### src/rtl/penc_pkg.sv
// Shared CRC-24C definitions for the polar encoder/decoder chain.
// Both the transmit attach and the receive checker step through crc24c_step.
package penc_pkg;

  localparam int                 CRC24_W     = 24;
  localparam logic [CRC24_W-1:0] CRC24C_MASK = 24'hE88D4D;

  typedef enum logic {
    PAYLOAD = 1'b0,
    PARITY  = 1'b1
  } penc_state_e;

  // Reflected, right-shifting single-bit CRC update.
  function automatic logic [CRC24_W-1:0] crc24c_step(
    input logic [CRC24_W-1:0] crc,
    input logic               d,
    input logic [CRC24_W-1:0] mask
  );
    crc24c_step = (crc >> 1) ^ ((crc[0] ^ d) ? mask : '0);
  endfunction

endpackage

### src/rtl/penc_crc_24c_step.sv
// Combinational one-bit CRC-24C step, a thin wrapper over the shared function.
module penc_crc_24c_step
  import penc_pkg::*;
#(
  parameter logic [CRC24_W-1:0] MASK = CRC24C_MASK
) (
  input  logic [0:0]         dat_in,
  input  logic [CRC24_W-1:0] crc_in,
  output logic [CRC24_W-1:0] crc_out
);

  assign crc_out = crc24c_step(crc_in, dat_in[0], MASK);

endmodule

### src/rtl/penc_crc_24c_attach.sv
// Bit-serial CRC-24C attach: forwards payload bits, then appends the 24 parity
// bits LSB first through a single output register stage.
module penc_crc_24c_attach
  import penc_pkg::*;
#(
  parameter logic [CRC24_W-1:0] CRC_INIT = 24'h000000,
  parameter logic [CRC24_W-1:0] CRC_MASK = 24'hE88D4D
) (
  input  logic               clk,
  input  logic               rst,
  input  logic               s_valid,
  output logic               s_ready,
  input  logic               s_data,
  input  logic               s_last,
  output logic               m_valid,
  input  logic               m_ready,
  output logic               m_data,
  output logic               m_last,
  output logic [CRC24_W-1:0] crc_word,
  output logic               crc_vld
);

  penc_state_e        state_q, state_d;
  logic [CRC24_W-1:0] c_q, c_d;
  logic [4:0]         pcnt_q, pcnt_d;
  logic               m_valid_q, m_valid_d;
  logic               m_data_q, m_data_d;
  logic               m_last_q, m_last_d;
  logic [CRC24_W-1:0] crc_word_q, crc_word_d;
  logic               crc_vld_q, crc_vld_d;
  logic [CRC24_W-1:0] crc_step;
  logic               free;

  penc_crc_24c_step #(
    .MASK(CRC_MASK)
  ) u_step (
    .dat_in (s_data),
    .crc_in (c_q),
    .crc_out(crc_step)
  );

  // The output register can take a new bit when empty or draining this cycle.
  assign free    = !m_valid_q || m_ready;
  assign s_ready = (state_q == PAYLOAD) && free;

  always_comb begin
    state_d    = state_q;
    c_d        = c_q;
    pcnt_d     = pcnt_q;
    m_valid_d  = m_valid_q;
    m_data_d   = m_data_q;
    m_last_d   = m_last_q;
    crc_word_d = crc_word_q;
    crc_vld_d  = 1'b0;

    if (free) begin
      m_valid_d = 1'b0;
      m_last_d  = 1'b0;
      case (state_q)
        PAYLOAD: begin
          if (s_valid) begin
            m_data_d  = s_data;
            m_valid_d = 1'b1;
            c_d       = crc_step;
            if (s_last) begin
              crc_word_d = crc_step;
              crc_vld_d  = 1'b1;
              pcnt_d     = '0;
              state_d    = PARITY;
            end
          end
        end
        PARITY: begin
          // c_q holds the finished CRC; shifting it out emits crc_word LSB first.
          m_data_d  = c_q[0];
          m_valid_d = 1'b1;
          c_d       = c_q >> 1;
          pcnt_d    = pcnt_q + 5'd1;
          if (pcnt_q == 5'd23) begin
            m_last_d = 1'b1;
            c_d      = CRC_INIT;
            pcnt_d   = '0;
            state_d  = PAYLOAD;
          end
        end
        default: state_d = PAYLOAD;
      endcase
    end
  end

  always_ff @(posedge clk) begin
    if (rst) begin
      state_q    <= PAYLOAD;
      c_q        <= CRC_INIT;
      pcnt_q     <= '0;
      m_valid_q  <= 1'b0;
      m_data_q   <= 1'b0;
      m_last_q   <= 1'b0;
      crc_word_q <= '0;
      crc_vld_q  <= 1'b0;
    end else begin
      state_q    <= state_d;
      c_q        <= c_d;
      pcnt_q     <= pcnt_d;
      m_valid_q  <= m_valid_d;
      m_data_q   <= m_data_d;
      m_last_q   <= m_last_d;
      crc_word_q <= crc_word_d;
      crc_vld_q  <= crc_vld_d;
    end
  end

  assign m_valid  = m_valid_q;
  assign m_data   = m_data_q;
  assign m_last   = m_last_q;
  assign crc_word = crc_word_q;
  assign crc_vld  = crc_vld_q;

endmodule

### config.mk
export PLATFORM = asap7
export DESIGN_NAME = penc_crc_24c_attach
export DESIGN_NICKNAME = d
export VERILOG_FILES = /design/src/rtl/penc_pkg.sv /design/src/rtl/penc_crc_24c_step.sv /design/src/rtl/penc_crc_24c_attach.sv
export SDC_FILE = /design/constraint.sdc
export NUM_CORES = 1
export LEC_CHECK = 0
export BUFFER_PORTS_ARGS = -buffer_cell BUFx2_ASAP7_75t_R
export CELL_PAD_IN_SITES_DETAIL_PLACEMENT = 0
export CELL_PAD_IN_SITES_GLOBAL_PLACEMENT = 2
export CORE_AREA = 1 1 10.9 11.1
export CORNER = TC
export DETAILED_ROUTE_END_ITERATION = 12
export DIE_AREA = 0 0 11.9 12.1
export PLACE_DENSITY = 0.8
export SLEW_MARGIN = 10
export SYNTH_ARGS = -nofsm -noshare
export SYNTH_HDL_FRONTEND = slang
export SYNTH_SLANG_ARGS = --single-unit
### constraint.sdc
# times in ps, capacitances in fF
create_clock -name clk -period 455 [get_ports clk]
set_clock_uncertainty 5 [all_clocks]
set_input_delay 45.5 -clock clk [delete_from_list [all_inputs] [get_ports clk]]
set_output_delay 45.5 -clock clk [all_outputs]
set_load 10 [all_outputs]
==> Yosys cells after proc, flatten, opt, wreduce, memory -nomap -nowiden <==
Cells that the tools add are included.
{ "totals": {"inputBits": 6, "output_inout_bits": 29, "register_bits": 58} }
{ "op_classes": {"n_reduce_logical": 7, "bitwise": 4, "n_addsub": 1, "eq_ne": 3, "muxes": 18} }
{ "op_table": {"columns": ["op", "count"], "rows": [
  ["2-to-1 mux 24 bit", 2],
  ["one-hot mux 24 bit (2 select lines)", 1],
  ["XOR 23 x 24 -> 24 bit", 1],
  ["2-to-1 mux 23 bit", 1],
  ["2-to-1 mux 5 bit", 3],
  ["one-hot mux 5 bit (2 select lines)", 1],
  ["2-to-1 mux 1 bit", 7],
  ["one-hot mux 1 bit (2 select lines)", 3],
  ["adder 5 x 1 -> 5 bit (second input constant)", 1],
  ["== test 5 bit (second input constant)", 1],
  ["inequality test 2 bit (second input constant)", 2],
  ["AND reduction 4 bit", 1],
  ["AND reduction 3 bit", 1],
  ["OR reduction 3 bit", 1],
  ["inverter 1 bit", 2],
  ["AND reduction 2 bit", 1],
  ["logical AND 1 bit", 1],
  ["zero test 1 bit", 1],
  ["logical OR 1 bit", 1],
  ["XOR 1 bit", 1]
]} }

==> Depth between registers and ports, before layout <==
Gate-level depths: netlist of the first run.
{ "depth": {"word_depth": 5, "mapped_depth": 7} }

==> Hierarchy <==
Synthesis of the first run repeated with hierarchy kept, for this count alone.
{ "unflattened": {"hier_cells": 304, "hier_area_um2": 42.544} }
{ "by_module_without_submodules": {"columns": ["mod", "instances", "cells_per_inst", "area_per_inst_um2", "seq_area_each_um2"], "rows": [
  ["penc_crc_24c_attach", 1, 278, 39.293, 16.913],
  ["penc_crc_24c_step", 1, 26, 3.251, 0.000]
]} }

==> Worst setup path before layout of the first run <==
OpenSTA, ideal clock, no wires.
{ "synth_timing": {"kind": "register to register", "startpoint": "reg m_valid_q, in the netlist m_valid", "endpoint": "reg crc_word_q[10], in the netlist crc_word[10]", "stages_incl_launch_ff": 7, "required_ps": 428.5, "setup_ps": 21.5, "path_slack_ps": 216.3, "n_path_buf": 2, "arrival_ps": 212.1, "period_less_slack_ps": 238.7, "path_cell_list": "DFFHQNx1 -> OA21x2 -> BUFx6f -> AND3x4 -> NAND2x2 -> BUFx6f -> OAI22x1"} }
{ "synth_via": {"elab_chain_cells": 3} }
{ "synth_lines": {"columns": ["element", "line_no", "rtl"], "rows": [
  ["start, declared", "penc_crc_24c_attach.sv:26", "logic m_valid_q, m_valid_d;"],
  ["start signal, assigned", "penc_crc_24c_attach.sv:105", "m_valid_q <= m_valid_d;"],
  ["zero test 1 bit", "penc_crc_24c_attach.sv:43", "assign free = !m_valid_q || m_ready;"],
  ["logical OR 1 bit", "penc_crc_24c_attach.sv:43", null],
  ["AND reduction 4 bit (no source line)", null, null],
  ["end signal, assigned", "penc_crc_24c_attach.sv:108", "crc_word_q <= crc_word_d;"],
  ["end, declared", "penc_crc_24c_attach.sv:29", "logic [CRC24_W-1:0] crc_word_q, crc_word_d;"]
]} }
No other way between the ends.
A chain may end at the register's enable or synchronous reset.

==> Final worst setup path of the first run <==
{ "layout_timing": {"startpoint": "reg m_valid_q, in the netlist m_valid", "endpoint": "reg c_q[19]"} }
{ "layout_via": {"elab_chain_cells": 3} }
{ "layout_lines": {"columns": ["element", "line_no", "rtl"], "rows": [
  ["zero test 1 bit", "penc_crc_24c_attach.sv:43", null],
  ["logical OR 1 bit", "penc_crc_24c_attach.sv:43", null],
  ["AND reduction 2 bit (no source line)", null, null],
  ["end signal, assigned", "penc_crc_24c_attach.sv:94", "c_q <= CRC_INIT;"],
  ["end signal, assigned", "penc_crc_24c_attach.sv:103", "c_q <= c_d;"],
  ["end, declared", "penc_crc_24c_attach.sv:24", "logic [CRC24_W-1:0] c_q, c_d;"]
]} }
No other way between the ends.

==> results of run 1 <==
per-stage QoR:
| stage | power, mW | hold WS [ps] | instance area, sq um | util |
|---|---|---|---|---|
| 6_report | 0.361 | 9.12 | 44.1 | 0.450 |
| 5_1_grt | 0.373 | 5.46 | 44.1 | 0.450 |
| 4_1_cts | 0.364 | 6.40 | 44.1 | 0.450 |
| 3_5_place_dp | 0.267 | 46.9 | 42.7 | 0.435 |
| 3_3_place_gp | 0.267 | 46.6 | 42.7 | 0.435 |
| 2_1_floorplan | 0.261 | 45.5 | 39.8 | - |
registers in the layout, indices dropped and copies added (netlist names):
register,flops
c_q,24
crc_word,24
pcnt_q,5
crc_vld,1
m_data,1
m_last,1
m_valid,1
state_q,1
worst max-delay path: stages (launching register included):
cell and delay (ps):
DFFHQNx1 74, NOR2x2 28, AO21x1 102, AO221x2 65, OA211x2 36
per-layer routing:
metal | up-vias | share of wire
M7 | - | 0
M6 | 0 | 0
M5 | 0 | 0.036
M4 | 27 | 0.073
M3 | 78 | 0.47
M2 | 1281 | 0.41
M1 | 1007 | -
cell usage after synthesis:
| cell | count |
|---|---|
| AO221x1 | 10 |
| INVx1 | 55 |
| NAND2x2 | 2 |
| NAND2x1 | 11 |
| OA211x2 | 15 |
| AO221x2 | 1 |
| BUFx6f | 6 |
| NOR2x2 | 1 |
| OA31x2 | 1 |
| BUFx2 | 8 |
| XNOR2x2 | 21 |
| AO21x1 | 4 |
| OR2x2 | 8 |
| AND5x1 | 1 |
| OA21x2 | 4 |
| INVx3 | 1 |
| OR3x1 | 15 |
| OR3x2 | 1 |
| OR4x2 | 1 |
| AOI211x1 | 2 |
| BUFx4f | 2 |
| OR4x1 | 3 |
| NOR2x1 | 3 |
| AND2x2 | 2 |
| OAI22x1 | 23 |
| AND3x4 | 1 |
| DFFHQNx1 | 58 |
| BUFx3 | 2 |
| XOR2x2 | 1 |
| AOI21x1 | 17 |
| AND3x1 | 3 |
placed cells by master, fill, tap and decap left out, drive strengths merged:
master and instances:
BUF 51, AND5 1, AOI211 2, AND2 2, AO21 4, AO221 11, XNOR2 21, OR3 16
NOR2 4, OR2 8, OA21 4, INV 57, OR4 4, AOI21 17, XOR2 1, OAI22 23
OA211 15, DFFHQN 58, OA31 1, NAND2 13, AND3 4
power by group:
part	internal, mW	switching [mW]
Combinational	0.0377	0.0487
Clock	0.0474	0.0539
Sequential	0.165	0.00861
Total	0.250	0.111
cell families after synthesis:
kind of cell / after synthesis / share of synthesized area
AO/OA/AOI/OAI: 77 / 0.252
XOR/XNOR: 22 / 0.0887
flip-flops: 58 / 0.425
buffers and inverters: 74 / 0.109
AND/OR/NAND/NOR: 52 / 0.125
worst max-delay path by stage:
stage / from / endpoint / slack [ps] / cells after the start
6_report: m_valid / c_q[19] / 140 / 4
3_3_place_gp: m_valid / c_q[19] / 145 / 4
2_1_floorplan: m_valid / crc_word[10] / 216 / 6
4_1_cts: m_valid / c_q[19] / 139 / 4
5_1_grt: m_valid / c_q[19] / 129 / 4
3_5_place_dp: m_valid / c_q[19] / 143 / 4
cell type report:
| type | count | area share |
|---|---|---|
| well taps | 74 | 0.0489 |
| inverters | 56 | 0.0561 |
| clock buffers | 15 | 0.0307 |
| flip-flops and latches | 58 | 0.383 |
| repair buffers | 36 | 0.0601 |
| multi-input cells | 151 | 0.419 |
| clock inverters | 1 | 0.00165 |
==> summary.md, run 1 <==
| Metric | Value |
|---|---|
| Run status | `finished, final reports clean` |
| Worst-skew pair later-pin latency | `61 ps` |
| Gr ovfl total | `0` |
| Final hold vios | `0` |
| Worst reg-to-reg path cell count | `4` |
| Core ar. | `98.2 sq um` |
| Worst relative slew slack | `0.296` |
| Area Growth Syn to Fin | `11.0%` |
| Worst r2r src | `m_valid` |
| FF+latch area | `16.9 sq um` |
| Final min period | `315 ps` |
| Fin nets | `318` |
| DRC violations left | `0` |
| I/O pin total | `35` |
| Initial DRC count | `103` |
| P per Cell Area | `roughly 8200 nW/um^2` |
| Syn avg cell area | `around 0.14 sq um` |
| Clock Path Buffers | `2` |
| Crit start category | `register` |
| DR vias | `2393` |
| Hold path depth | `3` |
| Multi-input gate area | `between 15 and 20 sq um` |
| Hold EP | `m_last` |
| Largest net degree at the start of global routing | `32` |
| Max FO, Critical Path | `31` |
| Syn. warnings | `1` |
| Sum of routed wire segments on M2 | `about 270 microns` |
| # rows | `37` |
| M4 GRT Util | `0.0239` |
| Clock root cell | `BUFx2` |
| Post-CTS setup buffers | `0` |
| Drt pass-1 iters | `3` |
| Hold Path Class | `in2reg` |
| Reg2reg end | `c_q[19]` |
| Filler instances | `505` |
| Vias in the first global route | `2307` |
| VDD IR max | `1820 uV` |
| WL M3 | `between 300 and 400 microns` |
| M3 Resource Use GR | `0.106` |
| Register area share after synthesis | `0.425` |
| Initial core utilization | `0.405` |
| R2r setup slk | `between 100 and 150 ps` |
| M2 global-route usage | `0.132` |
| Period utilization | `0.693` |
| Per-cell routed wire length | `1.64 microns` |
| Max-slew violation count | `0` |
| RSZ-0062 raised after global routing | `no` |
| Seq cells post-synth | `58` |
| Final Non-Filler Cells | `between 300 and 400` |
| Number of port buffers | `34` |
| Synth top area share | `0.425` |
| Leakage | `about 36 nW` |
| Half-perimeter wire length after placement | `423 microns` |
| Final worst slack | `140 ps` |
| Worst hold start | `m_ready` |
| First-pass GRT wire length | `between 1 and 1.5 mm` |
| Hold Buf Count CTS | `0` |
| Routed WL | `641 microns` |
| H-tree depth | `3` |
| CTS tree | `built` |
| Syn Inst Count | `roughly 280` |
| # diodes | `0` |
| Arr. time, crit path | `367 ps` |
| Antenna viol nets, final | `0` |
| Final Setup Violations | `0` |
| Cell taking the most area after synthesis | `DFFHQNx1` |
| CP Capture Type | `register` |
| Placed insts | `about 380` |
| Worst EP required | `between 500 and 600 ps` |
| Mapped Area | `39.8 sq um` |
| Clock Sinks | `58` |
| Routed wl M4 | `about 47 microns` |
| Fraction of layout cells with a size suffix above 1 | `0.353` |
| Library cells used by synthesis | `31` |
| GR peak layer | `M2` |
| Final setup TNS | `0 ps` |
| Die area | `between 100 and 150 sq um` |
| Die width | `11.9 microns` |
| Synth area leaders | `DFFHQNx1, XNOR2x2, OAI22x1` |
| Post-Syn Nets | `between 200 and 300` |
| Die Ht | `12.1 microns` |
| Max_cap viols | `0` |
| Tightest Pin Transition | `225 ps` |
| Clk pin slew, worst setup/hold paths | `~30 ps` |
| Crit Path Class | `reg2reg` |
| Resize count post-CTS | `0` |
| Worst slack at placement | `about 140 ps` |
| DR vias/cell | `6.12` |
| FMAX | `3170 MHz` |
| GR Util All Layers | `0.0582` |
| Cts bufs inserted | `9` |
| GPL Wtd Cong | `0.503` |
Power figures use the tool's default switching activity.
==> inputs of run 2 (changes only) <==
--- a/config.mk
+++ b/config.mk
@@ -8,11 +8,11 @@
 export BUFFER_PORTS_ARGS = -buffer_cell BUFx2_ASAP7_75t_R
 export CELL_PAD_IN_SITES_DETAIL_PLACEMENT = 0
 export CELL_PAD_IN_SITES_GLOBAL_PLACEMENT = 2
-export CORE_AREA = 1 1 10.9 11.1
+export CORE_AREA = 1 1 11.2 11.4
 export CORNER = TC
 export DETAILED_ROUTE_END_ITERATION = 12
-export DIE_AREA = 0 0 11.9 12.1
-export PLACE_DENSITY = 0.8
+export DIE_AREA = 0 0 12.2 12.4
+export PLACE_DENSITY = 0.76
 export SLEW_MARGIN = 10
 export SYNTH_ARGS = -nofsm -noshare
 export SYNTH_HDL_FRONTEND = slang
==> constraint.sdc (replaced) <==
# times in ps, capacitances in fF
create_clock -name clk -period 301 [get_ports clk]
set_clock_uncertainty 5 [all_clocks]
set_input_delay 30.1 -clock clk [delete_from_list [all_inputs] [get_ports clk]]
set_output_delay 30.1 -clock clk [all_outputs]
set_load 10 [all_outputs]
==> run 2 against run 1 <==
Net effect: register-to-register slack got worse by 110 ps; via count increased by 2.9%; critical path depth unchanged; critical path type unchanged; clock power increased by 28%.
==> summary.md, run 2 (same netlist as run 1, synthesis figures left out) <==
| Metric | Value |
|---|---|
| Sum of routed wire segments on M2 | `286 microns (+7.9%)` |
| Initial DRC count | `63 (-39%)` |
| Max FO, Critical Path | `21 (-32%)` |
| DRC violations left | `0 (unchanged)` |
| Fin nets | `328 (+3.1%)` |
| Area Growth Syn to Fin | `12.6%` |
| Post-layout util | `0.430 (-0.0195)` |
| Final hold vios | `0 (unchanged)` |
| Clock Sinks | `58 (unchanged)` |
| Leakage | `36.8 nW (+2.5%)` |
| Initial core utilization | `0.382 (-0.0232)` |
| GR Util All Layers | `0.0571 (-0.00101)` |
| Hold slack | `8.85 ps (-0.262 ps)` |
| Most common cell after layout, fill and taps aside | `DFFHQNx1` |
| I/O pin total | `35 (unchanged)` |
| Final setup TNS | `0 ps (unchanged)` |
| Worst EP required | `353 ps (-154 ps)` |
| Die area | `151 sq um (+5.1%)` |
| Hold Path Class | `in2reg` |
| Gr ovfl total | `0 (unchanged)` |
| Antenna viol nets, final | `0 (unchanged)` |
| Fin area | `44.8 sq um (+1.5%)` |
| Routed wl M4 | `43 microns (-8.5%)` |
| CP Capture Type | `register` |
| Cts bufs inserted | `9 (unchanged)` |
| Drt pass-1 iters | `2 (-1)` |
| Worst relative slew slack | `0.658 (+0.362)` |
| Most frequent cells in the layout | `DFFHQNx1, INVx1, BUFx2` |
| Core ar. | `104 sq um (+6.1%)` |
| Per-cell routed wire length | `1.67 microns (+1.6%)` |
| Cell Area, Placed | `43.5 sq um (+1.8%)` |
| Clock Path Buffers | `2 (unchanged)` |
| Number of port buffers | `34 (unchanged)` |
| First-pass GRT wire length | `1.09 mm (+1.2%)` |
| FMAX | `3700 MHz (+17%)` |
| Final min period | `270 ps (-45.4 ps)` |
| Clk pin slew, worst setup/hold paths | `27 ps (-3 ps)` |
| Final worst slack | `31.0 ps (-109 ps)` |
| Die width | `12.2 microns (+2.5%)` |
| DR vias | `2462 (+2.9%)` |
| Period utilization | `0.897 (+0.204)` |
| Fraction of layout cells with a size suffix above 1 | `0.367 (+0.0140)` |
| WL M3 | `311 microns (+2.3%)` |
| H-tree depth | `3 (unchanged)` |
| Routed WL | `666 microns (+3.9%)` |
| DR vias/cell | `6.16 (+0.57%)` |
| Final Setup Violations | `0 (unchanged)` |
| Run status | `finished, final reports clean` |
| GPL Wtd Cong | `0.510 (+1.4%)` |
| Crit start category | `register` |
| Tightest Pin Transition | `109 ps (-116 ps)` |
| Max_cap viols | `0 (unchanged)` |
| Arr. time, crit path | `322 ps (-46 ps)` |
| Clock root cell | `BUFx2` |
| Die Ht | `12.4 microns (+2.5%)` |
| # diodes | `0 (unchanged)` |
| Vias in the first global route | `2279 (-1.2%)` |
| Post-CTS setup buffers | `0 (unchanged)` |
| Max stage delay on crit path | `83 ps (-18 ps)` |
| VDD IR max | `2480 uV (+36%)` |
| CTS tree | `built` |
| P per Cell Area | `11700 nW/um^2 (+43%)` |
| Cell Chain, Critical Path | `XOR2x2 -> XNOR2x2 -> AO221x1 -> OA211x2` |
| Max-slew violation count | `0 (unchanged)` |
| Resize count post-CTS | `0 (unchanged)` |
| Largest net degree at the start of global routing | `32 (unchanged)` |
| Worst slack at placement | `34.5 ps (-108 ps)` |
| # rows | `38 (+2.7%)` |
| Crit Path Class | `reg2reg` |
| RSZ-0062 raised after global routing | `no` |
| Slowest cell on the critical path | `XOR2x2` |
| Hold Buf Count CTS | `3 (+3)` |
| Worst-skew pair later-pin latency | `60 ps (about the same)` |
| Half-perimeter wire length after placement | `452 microns (+7.0%)` |
[run 2: stage by stage]
step	instances	total power [mW]
3_3_place_gp	384	0.407
2_1_floorplan	283	0.394
6_report	400	0.526
5_1_grt	400	0.543
4_1_cts	400	0.530
3_5_place_dp	384	0.408
[run 2: worst max-delay path: cells and delay by family (launching register included)]
kind | cells | cell delay, ps
xor+xnor | 2 | 133
flops | 1 | 62
compound gates | 2 | 65
[run 2: path summary, 6_finish.rpt]
check             slack, ps  depth (start not counted)         start           end
setup / recovery         31                          4        c_q[0]        c_q[2]
hold / removal            9                          4        s_data        m_data
setup reg to reg         31                          4        c_q[0]        c_q[2]
hold reg to reg          46                          1  crc_word[11]  crc_word[11]
[run 2: report_power, final]
part           switching [mW]  leakage (nW)  total [mW]  internal, mW
sequential             0.0130          12.9       0.262         0.249
combinational          0.0747          22.8       0.135        0.0601
clock                  0.0751          1.13       0.129        0.0534
[run 2: layout make-up]
class | instances | area (sq um)
clock buffers | 13 | 1.08
fillers | 553 | 59.4
inverters | 56 | 2.48
multi-input cells | 151 | 18.5
flip-flops and latches | 58 | 16.9
well taps | 76 | 2.22
repair buffers | 46 | 3.60
[run 2: metal layers]
metal	track usage	part of all wire
M7	0	0
M6	0	0
M5	0.0255	0.038
M4	0.0229	0.065
M3	0.106	0.47
M2	0.127	0.43
==> inputs of run 3 (changes only) <==
--- a/config.mk
+++ b/config.mk
@@ -8,11 +8,11 @@
 export BUFFER_PORTS_ARGS = -buffer_cell BUFx2_ASAP7_75t_R
 export CELL_PAD_IN_SITES_DETAIL_PLACEMENT = 0
 export CELL_PAD_IN_SITES_GLOBAL_PLACEMENT = 2
-export CORE_AREA = 1 1 11.2 11.4
+export CORE_AREA = 1 1 10.9 11.1
 export CORNER = TC
 export DETAILED_ROUTE_END_ITERATION = 12
-export DIE_AREA = 0 0 12.2 12.4
-export PLACE_DENSITY = 0.76
+export DIE_AREA = 0 0 11.9 12.1
+export PLACE_DENSITY = 0.8
 export SLEW_MARGIN = 10
 export SYNTH_ARGS = -nofsm -noshare
 export SYNTH_HDL_FRONTEND = slang
==> constraint.sdc (replaced) <==
# times in ps, capacitances in fF
create_clock -name clk -period 312 [get_ports clk]
set_clock_uncertainty 5 [all_clocks]
set_input_delay 31.2 -clock clk [delete_from_list [all_inputs] [get_ports clk]]
set_output_delay 31.2 -clock clk [all_outputs]
set_load 10 [all_outputs]
==> run 3 against run 2 <==
Net effect: utilization rose by 2.5 points; worst hold slack better by 1.1 ps; first-iteration DRC count is 1.6% higher.
==> summary.md, run 3 (same netlist as run 1, synthesis figures left out) <==
| Metric | Value |
|---|---|
| Run status | `finished, final reports clean` |
| Final setup TNS | `0 ps (unchanged)` |
| First-pass GRT wire length | `1.11 mm (+1.9%)` |
| Beginning of the critical path | `c_q[0]` |
| Final worst slack | `33.1 ps (+2.14 ps)` |
| I/O pin total | `35 (unchanged)` |
| Initial core utilization | `0.405 (+0.0232)` |
| Arr. time, crit path | `330 ps (+8 ps)` |
| DR vias/cell | `6.15 (-0.14%)` |
| Post-CTS setup buffers | `0 (unchanged)` |
| Final min period | `279 ps (+8.86 ps)` |
| Most common cell after layout, fill and taps aside | `DFFHQNx1` |
| RSZ-0062 raised after global routing | `no` |
| Max stage delay on crit path | `89 ps (+5 ps)` |
| CTS tree | `built` |
| Placed insts | `379 (-1.3%)` |
| Worst slack at placement | `38.4 ps (+3.90 ps)` |
| Worst reg-to-reg path cell count | `4 (unchanged)` |
| Area Growth Syn to Fin | `12.5%` |
| # diodes | `0 (unchanged)` |
| Initial DRC count | `64 (+1.6%)` |
| Tot Pwr | `0.528 mW (+0.43%)` |
| Drt pass-1 iters | `4 (+2)` |
| Number of port buffers | `34 (unchanged)` |
| GPL Wtd Cong | `0.508 (-0.45%)` |
| Fin nets | `324 (-1.2%)` |
| Tightest Pin Transition | `147 ps (+37.4 ps)` |
| Reg2reg end | `c_q[19]` |
| Max_cap viols | `0 (unchanged)` |
| Final Setup Violations | `0 (unchanged)` |
| Largest net degree at the start of global routing | `32 (unchanged)` |
| Per-cell routed wire length | `1.66 microns (-0.51%)` |
| Hold Path Class | `in2reg` |
| Cell Chain, Critical Path | `XOR2x2 -> XNOR2x2 -> AO221x2 -> OA211x2` |
| CP Capture Type | `register` |
| DRC violations left | `0 (unchanged)` |
| Vias in the first global route | `2414 (+5.9%)` |
| Worst relative slew slack | `0.541 (-0.117)` |
| Worst setup endpoint | `c_q[19]` |
| Half-perimeter wire length after placement | `440 microns (-2.6%)` |
| Resize count post-CTS | `0 (unchanged)` |
| Die area | `144 sq um (-4.8%)` |
| WP buf/inv | `0 (unchanged)` |
| Antenna viol nets, final | `0 (unchanged)` |
| Clk pin slew, worst setup/hold paths | `30 ps (+2 ps)` |
| CP top delay family | `XOR/XNOR gates` |
| Cts bufs inserted | `9 (unchanged)` |
| FMAX | `3590 MHz (-3.2%)` |
| VDD IR max | `2980 uV (+20%)` |
| Crit Path Class | `reg2reg` |
| Die width | `11.9 microns (-2.5%)` |
| Post-layout util | `0.456 (+0.0254)` |
| Leakage | `36.7 nW (-0.38%)` |
| Die Ht | `12.1 microns (-2.4%)` |
| Most frequent cells in the layout | `DFFHQNx1, INVx1, BUFx2` |
| Clock Path Buffers | `2 (unchanged)` |
| Slowest cell on the critical path | `XOR2x2` |
| P per Cell Area | `11800 nW/um^2 (+0.59%)` |
| Filler instances | `515 (-6.9%)` |
| Gr ovfl total | `0 (unchanged)` |
| Final Non-Filler Cells | `396 (-1.0%)` |
| GR Util All Layers | `0.0603 (+0.00315)` |
| Core ar. | `98.2 sq um (-5.7%)` |
| Clock Sinks | `58 (unchanged)` |
| Max-slew violation count | `0 (unchanged)` |
| Worst r2r src | `c_q[0]` |
| Fraction of layout cells with a size suffix above 1 | `0.363 (-0.00393)` |
| Crit path depth | `4 (unchanged)` |
| Routed WL | `656 microns (-1.5%)` |
| Period utilization | `0.894 (-0.00321)` |
| Clock root cell | `BUFx2` |
| DR vias | `2434 (-1.1%)` |
| R2r setup slk | `33 ps (+2 ps)` |
| Max FO, Critical Path | `23 (+9.5%)` |
| Hold Buf Count CTS | `2 (-1)` |
| # rows | `37 (-2.6%)` |
| Crit start category | `register` |
| H-tree depth | `3 (unchanged)` |
| Worst-skew pair later-pin latency | `60 ps (about the same)` |
| Final hold vios | `0 (unchanged)` |
| Worst EP required | `363 ps (+10 ps)` |
run 3: metrics by stage:
step | hold WS (ps) | area, sq um
2_1_floorplan | 36.2 | 39.8
3_3_place_gp | 46.6 | 43.2
3_5_place_dp | 47.0 | 43.2
4_1_cts | 7.96 | 44.7
5_1_grt | 4.93 | 44.7
6_report | 10.0 | 44.7
run 3: where the power goes:
part / internal, mW / switching (mW)
combinational: 0.0568 / 0.0723
clock: 0.0687 / 0.0771
sequential: 0.241 / 0.0125
run 3: worst min-delay path, delay by kind of cell:
family                 cells  cell delay (ps)
AOI/OAI and AO/OA          2               34
and+or+nand+nor            1                9
buffers and inverters      1               18
run 3: worst min path at each step:
stage	cells after the start	endpoint	from	slack [ps]
finish	4	m_data	s_data	10
global route	4	m_data	s_data	5
CTS	4	m_data	s_data	8
detailed placement	1	crc_word[0]	crc_word[0]	47
global placement	1	crc_word[6]	crc_word[6]	47
floorplan	2	m_valid	s_valid	36
run 3: metal layers:
metal / track usage / wire [microns] / vias up
M1: - / - / 1018
M5: 0.0210 / 21 / 0
M6: 0 / 0 / 0
M7: 0 / 0 / -
M4: 0.0270 / 44 / 30
M2: 0.136 / 283 / 1304
M3: 0.113 / 307 / 82
run 3: final cells by class:
cell class	count	area, sq um	share of cell area
clock buffers	14	1.33	0.0297
flip-flops and latches	58	16.9	0.378
well taps	74	2.16	0.0482
repair buffers	42	3.27	0.0730
clock inverters	1	0.0729	0.00163
inverters	56	2.48	0.0554
multi-input cells	151	18.5	0.414
